<file path="src/rtl/vector_packer_if.sv">
// Stream bundle for vector_packer: element input stream, vector output stream
// and the fill-level observation port.
interface vector_packer_if #(
  parameter int DIM = 8,
  parameter int W   = 64
);
  localparam int CW = $clog2(DIM) + 1;

  logic             in_valid;
  logic [W-1:0]     in_data;
  logic             in_last;
  logic             in_ready;
  logic [DIM*W-1:0] vector;
  logic             vec_valid;
  logic             vec_ready;
  logic [CW-1:0]    fill_count;

  modport master (
    output in_valid, in_data, in_last, vec_ready,
    input  in_ready, vector, vec_valid, fill_count
  );

  modport slave (
    input  in_valid, in_data, in_last, vec_ready,
    output in_ready, vector, vec_valid, fill_count
  );
endinterface

</file>
<file path="src/rtl/vector_packer.sv">
// Serial-to-parallel packer: one W-bit element per cycle into DIM-lane vectors,
// double-buffered so input can stream while a finished vector awaits its consumer.
module vector_packer #(
  parameter int DIM = 8,
  parameter int W   = 64
) (
  input logic            Clock,
  input logic            Reset,
  vector_packer_if.slave bus
);
  localparam int IW = $clog2(DIM);
  localparam int CW = IW + 1;

  logic [DIM*W-1:0] slot [2];
  logic [1:0]       full;
  logic             wsel;
  logic             rsel;
  logic [IW-1:0]    idx;

  logic acc;
  logic close;
  logic drain;

  // in_ready depends only on registered state and Reset, never on in_valid.
  assign bus.in_ready   = ~Reset & ~full[wsel];
  assign acc            = bus.in_valid & bus.in_ready;
  assign close          = acc & ((idx == IW'(DIM - 1)) | bus.in_last);
  assign drain          = full[rsel] & bus.vec_ready;

  assign bus.vec_valid  = full[rsel];
  assign bus.vector     = slot[rsel];
  assign bus.fill_count = CW'(idx);

  // NOTE: every register here is updated with <= so all reads in this block
  // see pre-edge values; close and drain then touch disjoint bits of full.
  always_ff @(posedge Clock) begin
    if (Reset) begin
      full    <= '0;
      wsel    <= 1'b0;
      rsel    <= 1'b0;
      idx     <= '0;
      // NOTE: the slots are cleared on reset because vector must read as zero
      // straight out of reset; this is visible state, not scratch storage.
      slot[0] <= '0;
      slot[1] <= '0;
    end else begin
      if (acc) begin
        // Lane 0 wipes the rest of the slot so a short vector is zero-filled.
        for (int lane = 0; lane < DIM; lane++) begin
          if (IW'(lane) == idx)
            slot[wsel][W*lane +: W] <= bus.in_data;
          else if (idx == '0)
            slot[wsel][W*lane +: W] <= '0;
        end
        if (close) begin
          full[wsel] <= 1'b1;
          wsel       <= ~wsel;
          idx        <= '0;
        end else begin
          idx <= idx + IW'(1);
        end
      end
      // A close needs full[wsel]=0 and a drain needs full[rsel]=1, so the two
      // always address different slots when they coincide.
      if (drain) begin
        full[rsel] <= 1'b0;
        rsel       <= ~rsel;
      end
    end
  end
endmodule

</file>
<file path="src/flat_wrapper.sv">
// flat-port wrapper written by rule: the top's interface ports become plain ports
module vector_packer_flat 
#(
  parameter int DIM = 8,
  parameter int W   = 64
)
  (Clock, Reset, bus_in_valid, bus_in_data, bus_in_last, bus_vec_ready, bus_in_ready, bus_vector, bus_vec_valid, bus_fill_count);
  vector_packer_if #(.DIM(DIM), .W(W)) bus_i ();
  input logic Clock;
  input logic Reset;
  input wire logic [$bits(bus_i.in_valid)-1:0] bus_in_valid;
  input wire logic [$bits(bus_i.in_data)-1:0] bus_in_data;
  input wire logic [$bits(bus_i.in_last)-1:0] bus_in_last;
  input wire logic [$bits(bus_i.vec_ready)-1:0] bus_vec_ready;
  output wire logic [$bits(bus_i.in_ready)-1:0] bus_in_ready;
  output wire logic [$bits(bus_i.vector)-1:0] bus_vector;
  output wire logic [$bits(bus_i.vec_valid)-1:0] bus_vec_valid;
  output wire logic [$bits(bus_i.fill_count)-1:0] bus_fill_count;
  assign bus_i.in_valid = bus_in_valid;
  assign bus_i.in_data = bus_in_data;
  assign bus_i.in_last = bus_in_last;
  assign bus_i.vec_ready = bus_vec_ready;
  assign bus_in_ready = bus_i.in_ready;
  assign bus_vector = bus_i.vector;
  assign bus_vec_valid = bus_i.vec_valid;
  assign bus_fill_count = bus_i.fill_count;
  vector_packer #(.DIM(DIM), .W(W)) u_core (.Clock(Clock), .Reset(Reset), .bus(bus_i));
endmodule
</file>
<file path="config.mk">
export PLATFORM = ihp-sg13g2
export DESIGN_NAME = vector_packer_flat
export DESIGN_NICKNAME = d
export VERILOG_FILES = /design/src/rtl/vector_packer_if.sv /design/src/rtl/vector_packer.sv /design/src/flat_wrapper.sv
export SDC_FILE = /design/constraint.sdc
export NUM_CORES = 1
export LEC_CHECK = 0
export ABC_CLOCK_PERIOD_IN_PS = 1600
export CAP_MARGIN = 20
export CORE_MARGIN = 24
export CORE_UTILIZATION = 62
export CTS_CLUSTER_SIZE = 4
export DETAILED_ROUTE_END_ITERATION = 8
export DONT_BUFFER_PORTS = 1
export GPL_ROUTABILITY_DRIVEN = 0
export HOLD_SLACK_MARGIN = 0.05
export PLACE_DENSITY = 0.86
export RECOVER_POWER = 25
export SETUP_SLACK_MARGIN = 0.1
export SLEW_MARGIN = 20
export SYNTH_ARGS = -nofsm -noshare
export SYNTH_HDL_FRONTEND = slang
export SYNTH_SLANG_ARGS = --single-unit
</file>
<file path="constraint.sdc">
create_clock -name Clock -period 1.6 [get_ports Clock]
set_input_delay 0.16 -clock Clock [delete_from_list [all_inputs] [get_ports Clock]]
set_output_delay 0.16 -clock Clock [all_outputs]
set_load 0.03 [all_outputs]
</file>
==> results of run 1 <==
==> final cells by class <==
type / instances / area, µm² / share of cell area (%)
antenna: 1 / 5.44 / 0.00417
clock buffer: 345 / 15600 / 12.0
inverter: 575 / 3140 / 2.40
multi-input combinational: 3230 / 30700 / 23.5
sequential: 1032 / 50600 / 38.7
tie: 1033 / 7500 / 5.74
timing repair buffer: 1370 / 23100 / 17.7
==> power by group through the flow <==
stage	Combinational, W	Clock (W)	Sequential [W]
floorplan	0.00204	0	0.0356
global placement	0.00217	0	0.0356
detailed placement	0.00223	0	0.0356
CTS	0.00339	0.0430	0.0354
global route	0.00483	0.0457	0.0354
finish	0.00483	0.0455	0.0354
==> registers in the layout, indices dropped and copies added (netlist names), named ones only <==
| register | cells |
|---|---|
| u_core.slot | 1024 |
| u_core.idx | 3 |
| u_core.full | 2 |
| u_core.rsel | 1 |
| u_core.wsel | 1 |
==> critical path: stages, from the launching register on <==
cell and delay [ps]:
sg13g2_dfrbpq_2 190, sg13g2_buf_1 70, sg13g2_buf_2 90, sg13g2_nand2b_1 100, sg13g2_buf_4 100, sg13g2_nor4_1 230, sg13g2_buf_8 170, sg13g2_buf_1 170
sg13g2_buf_2 190, sg13g2_nand2_1 130, sg13g2_o21ai_1 170
==> kinds of logic (layout without fill, tap and decap cells) <==
family | after synthesis | count (layout) | synth area share, %
AND/OR/NAND/NOR | 1669 | 1669 | 14.3
other | 2 | 1034 | 0.0159
AO/OA/AOI/OAI | 1299 | 1299 | 13.3
flip-flops | 1032 | 1032 | 55.3
multiplexers | 259 | 259 | 5.14
XOR/XNOR | 3 | 3 | 0.0477
buffers and inverters | 1122 | 2290 | 11.9
==> layer usage <==
layer   track usage, %  routed length, µm  up-vias
Metal5           0.248              10000        -
Metal4            11.2             120000     1327
Metal3            30.3             147000    10200
Metal2            56.5             161000    28700
Metal1               -                  -    21600
==> worst min path at each step <==
stage	from	end	cells past startpoint
2_1_floorplan	u_core.slot[1][64]	u_core.slot[1][64]	2
3_3_place_gp	Reset	u_core.idx[2]	1
3_5_place_dp	Reset	u_core.idx[0]	1
4_1_cts	Reset	u_core.slot[1][203]	3
5_1_grt	Reset	u_core.slot[0][307]	4
6_report	Reset	u_core.slot[0][307]	4
==> cell usage in the layout, fill, tap and decap left out, drive strengths merged, types with 18 or more instances in the layout <==
cell / Yosys / final
and2: 65 / 65
dfrbpq: 1032 / 1032
nor4: 18 / 18
inv: 575 / 575
mux2: 259 / 259
o21ai: 1167 / 1167
nand2: 1289 / 1289
dlygate4sd3: 0 / 69
a21o: 64 / 64
buf: 547 / 1646
nand3: 262 / 262
a22oi: 61 / 61
tiehi: 1 / 1032
==> metrics by stage <==
step           cells  cell area (µm²)  power (W)
2_1_floorplan   6417            98900     0.0376
3_3_place_gp    6837           103000     0.0378
3_5_place_dp    6844           103000     0.0379
4_1_cts         7318           125000     0.0818
5_1_grt         7585           131000     0.0860
6_report        7586           131000     0.0858
==> what timing repair did <==
item / CTS / global route
endpoints found under the hold margin: 1032 / 1
hold buffers: 68 / 1
setup endpoints to repair: 969 / 1286
resized for setup: 683 / 442
pin swaps: 199 / 78
setup buffers: 61 / 135
==> summary.md, run 1 <==
| Metric | Value |
|---|---|
| Proportion of power drawn by combinational gates | `5.6%` |
| Tapcells inserted | `0` |
| Post-place setup slack | `-113 ps` |
| Ranking of synthesized cells by instance count | `sg13g2_nand2_1 (1288), sg13g2_o21ai_1 (1167), sg13g2_dfrbpq_1 (1032)` |
| Number of fillers in the final layout | `2885` |
| Pwr/cell area | `657 nW/µm²` |
| Number of failing setup endpoints in the final timing report | `336` |
| Type of the worst min-delay path | `in -> reg` |
| Leakage power figure | `2620 nW` |
| Die Area | `187000 µm²` |
| Final core utilization | `90.1%` |
| Max capacitance violation total | `0` |
| Internal power consumption | `0.0683 W` |
| Overall via count from detail_route | `61900` |
| IR Drop Worst-Case VDD | `0.0227 V` |
| Endpoint class of the critical path | `flop` |
| Post-route setup TNS | `-14480 ps` |
| Slew of the pin with the lowest slew margin | `585 ps` |
| Deepest level of the CTS H-tree | `6` |
| Count of buffers inserted at the top-level ports | `0` |
| Worst r2r dst | `u_core.slot[1][58]` |
| Total Wirelength | `439000 µm` |
| Proportion of power drawn by the clock network | `53.1%` |
| Post-synthesis sequential area ratio | `55.3%` |
| Core footprint | `145000 µm²` |
| Reg2Reg Launch Point | `u_core.wsel` |
| Antenna Violating Nets Remaining | `0` |
| Clock insertion delay at the later pin of the skew report | `450 ps` |
| Fraction of layout instances using a drive strength above 1 | `19.4%` |
| Flip-flop cell with the highest count after synthesis | `sg13g2_dfrbpq_1` |
| Required time of the critical path | `1860 ps` |
| Type of the worst setup path | `reg -> reg` |
| Instance count of the mapped netlist | `5386` |
| Total count of hold-check failures in the final report | `0` |
| Post-DP HPWL | `176000 µm` |
| Pins over their fanout limit | `1` |
| Setup slack, reg-to-reg | `-170 ps` |
| Unrepaired setup endpoints after global routing | `yes` |
| Reported net switching power | `0.0175 W` |
| Timing-limited maximum frequency | `564 MHz` |
| Data arrival, critical path | `2030 ps` |
| Via/cell ratio | `8.15` |
| Inserted Clock Buffers | `339` |
| Leading cell type by number of instances after synthesis | `sg13g2_nand2_1` |
| Number of primary I/O pins | `587` |
| Antenna violations before repair | `2` |
| Initial DRC count | `11400` |
| Area overhead of the layout relative to synthesis | `43.0%` |
| Final period demand of the worst path | `1770 ps` |
| Clock edge transition at the registers on the reported setup and hold paths | `20 ps` |
| Share of the synthesized area in the top cell type | `55.3%` |
| Ranking of synthesized cells by area | `sg13g2_dfrbpq_1 (55%), sg13g2_o21ai_1 (12%), sg13g2_nand2_1 (10%)` |
| Number of global-route vias before repair | `50600` |
| Launch point of the worst path | `u_core.wsel` |
| TritonCTS clock tree | `done` |
| Overall global routing resource usage | `23.6%` |
| Pin count of the biggest net entering global routing | `17` |
| Number of slew-limit violations in the final report | `0` |
| FF+latch count, synth | `1032` |
| Setup slack of the critical path after layout | `-174 ps` |
| Die width | `432 µm` |
| Root Buffer | `sg13g2_buf_16` |
| Initial core utilization | `63.0%` |
| Average wire per cell in the routed design | `57.9 µm` |
| Part of the cycle the worst path needs | `111%` |
| Number of standard-cell rows in the floorplan | `100` |
| Number of remaining DRC errors | `0` |
| Longest Clk Path Bufs | `4` |
| Switching share of power | `20.4%` |
| First-pass GRT wire length | `484000 µm` |
| Post-Synthesis Cell Area | `91400 µm²` |
| Violated checks | `max-fanout violations, negative setup slack` |
| Number of unique standard cell types used by synthesis | `33` |
| Final global-route overflow total | `0` |
| Max-slew headroom | `76.7%` |
| Worst Setup Start Kind | `flop` |
| Top fanout value on the critical path | `6` |
| Number of clock sinks | `1032` |
| Yosys top cell by area | `sg13g2_dfrbpq_1` |
| Final Hold Slack | `115 ps` |
| Relative contribution of sequential cells to total power | `41.3%` |
| Die height | `432 µm` |
| TritonRoute pass-1 iters | `6` |
| Worst-case reg-to-reg path depth | `10` |
| Post-Route Skew | `47.8 ps` |
| Total of warnings raised by yosys | `1` |
| Status | `complete, but fails checks` |
| Mean Syn Cell Area | `17.0 µm²` |
| Crit path capture | `u_core.slot[1][58]` |
| Count of nets after finishing | `7650` |
No activity file was read; power rests on OpenSTA's default activity.
==> run 2, diff against run 1 <==
- ABC_CLOCK_PERIOD_IN_PS: 1600 -> 1900
- HOLD_SLACK_MARGIN: 0.05 -> 0.12
- clock period: 1.6 -> 1.9 ns (I/O delays scaled with it)
==> run 2 against run 1 <==
The flow still finishes with violations (max-fanout violations, negative setup slack). Global-route usage fell by 3.3 points. Wire length fell by 22%. Final area fell by 9.4%. Clock skew fell by 32 ps. Non-clock buffer count fell by 304. Clock power fell by 18%. Die area did not move. Sequential power fell by 16%. Count of clock-buffer cells in the layout did not move. Total power fell by 19%. Setup slack improved by 120 ps. Critical path depth fell by 2. Critical path type is now in -> reg. Critical endpoint is now u_core.slot[1][166]. Largest power group unchanged. Highest routed layer unchanged.
==> summary.md, run 2 (synthesized netlist as in run 1, its figures left out) <==
| Metric | Value |
|---|---|
| Die height | `432 µm (unchanged)` |
| Relative contribution of sequential cells to total power | `42.8% (+1.5 points)` |
| Count of buffers inserted at the top-level ports | `0 (unchanged)` |
| CP max stage cell | `sg13g2_dlygate4sd3_1` |
| Largest reg by FF count | `u_core.slot` |
| Max reg flops | `1024 (unchanged)` |
| Number of standard-cell rows in the floorplan | `100 (unchanged)` |
| Top fanout value on the critical path | `8 (+2)` |
| IR Drop Worst-Case VDD | `0.0289 V (+28%)` |
| Overall via count from detail_route | `53400 (-14%)` |
| Data arrival, critical path | `2180 ps (+150 ps)` |
| Worst-case reg-to-reg path depth | `8 (-2)` |
| Number of slew-limit violations in the final report | `0 (unchanged)` |
| Critical path's largest stage delay | `410 ps (+180 ps)` |
| Antenna Violating Nets Remaining | `0 (unchanged)` |
| Number of primary I/O pins | `587 (unchanged)` |
| Number of fillers in the final layout | `4172 (+45%)` |
| Longest Clk Path Bufs | `4 (unchanged)` |
| Registers with the most flip-flops | `u_core.slot x1024, u_core.idx x3, u_core.full x2` |
| Number of clock sinks | `1032 (unchanged)` |
| Proportion of power drawn by combinational gates | `4.0% (-1.6 points)` |
| Core footprint | `145000 µm² (unchanged)` |
| Deepest level of the CTS H-tree | `6 (unchanged)` |
| Hold Path End | `u_core.slot[0][215]` |
| Number of failing setup endpoints in the final timing report | `1 (-99.7%)` |
| Slew of the pin with the lowest slew margin | `548 ps (-36.6 ps)` |
| Placement-stage cell area | `100000 µm² (-3.1%)` |
| Worst r2r dst | `u_core.slot[1][82]` |
| Inserted Clock Buffers | `339 (unchanged)` |
| Timing-limited maximum frequency | `512 MHz` |
| Worst Setup Start Kind | `primary input` |
| Root Buffer | `sg13g2_buf_16` |
| Pwr/cell area | `590 nW/µm² (-10%)` |
| First-pass GRT wire length | `423000 µm (-13%)` |
| Violated checks | `max-fanout violations, negative setup slack` |
| Final cell count without fillers | `7284 (-4.0%)` |
| Clock edge transition at the registers on the reported setup and hold paths | `20 ps (about the same)` |
| Total Wirelength | `342000 µm (-22%)` |
| Max capacitance violation total | `0 (unchanged)` |
| Status | `complete, but fails checks` |
| Setup slack of the critical path after layout | `-51.3 ps (+122 ps)` |
| Area of all placed cells without fillers | `118000 µm² (-9.4%)` |
| Die Area | `187000 µm² (unchanged)` |
| Number of global-route vias before repair | `46800 (-7.5%)` |
| Antenna violations before repair | `11 (+9)` |
| Proportion of power drawn by the clock network | `53.3% (+0.2 points)` |
| Critical-path cell list | `dlygate4sd3_1 -> inv_1 -> buf_1 -> buf_1 -> buf_1 -> buf_1 -> nand2_1 -> o21ai_1` |
| Commonest non-fill, non-tap cells in the layout | `sg13g2_nand2_1 (1281), sg13g2_o21ai_1 (1167), sg13g2_tiehi (1032)` |
| TritonRoute pass-1 iters | `5 (-1)` |
| Number of placed instances with taps included | `6728 (-1.7%)` |
| Post-Route Skew | `15.6 ps (-32.2 ps)` |
| Unrepaired setup endpoints after global routing | `yes` |
| Reg2Reg Launch Point | `u_core.wsel` |
| Average wire per cell in the routed design | `47.0 µm (-19%)` |
| Max-slew headroom | `78.1% (+1.5 points)` |
| Number of remaining DRC errors | `0 (unchanged)` |
| Internal power consumption | `0.0567 W (-17%)` |
| Pin count of the biggest net entering global routing | `17 (unchanged)` |
| Final global-route overflow total | `0 (unchanged)` |
| Post-route setup TNS | `-51.3 ps (+14430 ps)` |
| Count of nets after finishing | `7346 (-4.0%)` |
| Area overhead of the layout relative to synthesis | `29.5%` |
| Min-Delay Startpoint | `bus_in_valid` |
| Type of the worst min-delay path | `in -> reg` |
| Clock insertion delay at the later pin of the skew report | `420 ps (-30 ps)` |
| Initial core utilization | `63.0% (unchanged)` |
| Tapcells inserted | `0 (unchanged)` |
| Pins over their fanout limit | `1 (unchanged)` |
| Overall global routing resource usage | `20.3% (-3.3 points)` |
| Required time of the critical path | `2130 ps (+270 ps)` |
| Cell depth of the worst min-delay path | `5 (+1)` |
| Routed length on Metal2 | `140000 µm (-13%)` |
| Total count of hold-check failures in the final report | `0 (unchanged)` |
| Die width | `432 µm (unchanged)` |
| Setup slack, reg-to-reg | `30 ps (+200 ps)` |
| Leakage power figure | `2910 nW (+11%)` |
| Most common cell after layout, fill and taps aside | `sg13g2_nand2_1` |
| Type of the worst setup path | `in -> reg` |
| Initial DRC count | `7170 (-37%)` |
| Via/cell ratio | `7.33 (-10%)` |
| Post-place setup slack | `102 ps (+215 ps)` |
| Switching share of power | `18.7% (-1.7 points)` |
| Cell occurring most often along the worst timing path | `sg13g2_buf_1` |
| TritonCTS clock tree | `done` |
| Post-DP HPWL | `172000 µm (-1.9%)` |
| Metal3 WL | `125000 µm (-15%)` |
| Detailed-routed wire length on Metal4 | `72400 µm (-40%)` |
| Part of the cycle the worst path needs | `103%` |
| Endpoint class of the critical path | `flop` |
| Final period demand of the worst path | `1950 ps` |
| Reported net switching power | `0.0131 W (-25%)` |
| Fraction of layout instances using a drive strength above 1 | `10.8% (-8.6 points)` |
## run 2: cell count changes in the layout (fill, tap and decap cells not counted), moves of 39 or more
cell,before,now
sg13g2_mux2_1,54,210
sg13g2_mux2_2,205,49
sg13g2_buf_1,518,633
sg13g2_buf_16,482,347
sg13g2_nand2_2,107,8
sg13g2_buf_4,161,122
sg13g2_nand2_1,1182,1281
sg13g2_buf_8,361,116
## run 2: what timing repair did
| action | 4_1_cts | 5_1_grt |
|---|---|---|
| setup buffers | 0 | 3 |
| resized for setup | 51 | 184 |
| cloned | 0 | 0 |
| endpoints found under the hold margin | 1032 | 0 |
| pin swaps | 4 | 19 |
| hold buffers | 70 | 0 |
| setup endpoints to repair | 231 | 486 |
## run 2: layout make-up
class / count / area, µm² / area share (%)
inverters: 575 / 3130 / 2.65
multi-input cells: 3230 / 30000 / 25.4
diodes: 3 / 16.3 / 0.0138
repair buffers: 1066 / 11500 / 9.68
flip-flops and latches: 1032 / 50600 / 42.7
tie cells: 1033 / 7500 / 6.34
clock buffers: 345 / 15600 / 13.2
## run 2: worst max-delay path by stage
stage                 from  depth (start not counted)  slack [ps]             endpoint
2_1_floorplan  u_core.wsel                          9         640  u_core.slot[0][387]
3_3_place_gp   u_core.wsel                          8         170  u_core.slot[1][435]
3_5_place_dp   u_core.wsel                          8         100  u_core.slot[1][445]
4_1_cts               flop                          7         100      bus_vector[497]
5_1_grt        u_core.wsel                          7         -10  u_core.slot[0][425]
6_report             Reset                          8         -50  u_core.slot[1][166]
## run 2: power groups by stage
stage	registers (W)	clock network (W)	logic, W
after floorplan	0.0300	0	0.00172
after global placement	0.0300	0	0.00170
after detailed placement	0.0300	0	0.00175
after CTS	0.0298	0.0360	0.00229
after global routing	0.0298	0.0376	0.00287
final	0.0298	0.0372	0.00277
## run 2: layer usage
metal / vias to the layer above / share of wire (%) / GRT usage [%]
Metal3: 6782 / 37 / 27.3
Metal5: - / 1.4 / 0.310
Metal2: 25200 / 41 / 49.7
Metal4: 456 / 21 / 6.93
Metal1: 21000 / - / -
## run 2: metrics by stage
stage                     hold slack [ps]  utilization, %  total power (W)
after CTS                             164            80.7           0.0681
after global routing                  213            81.6           0.0703
after global placement                269            69.1           0.0317
after detailed placement              271            69.1           0.0318
after floorplan                       267               -           0.0317
final                                 266            81.6           0.0698
## run 2: worst max-delay path, delay by kind of cell
kind / cells / cell delay (ps)
simple gates: 1 / 80
compound gates: 1 / 220
buf+inv: 6 / 1680
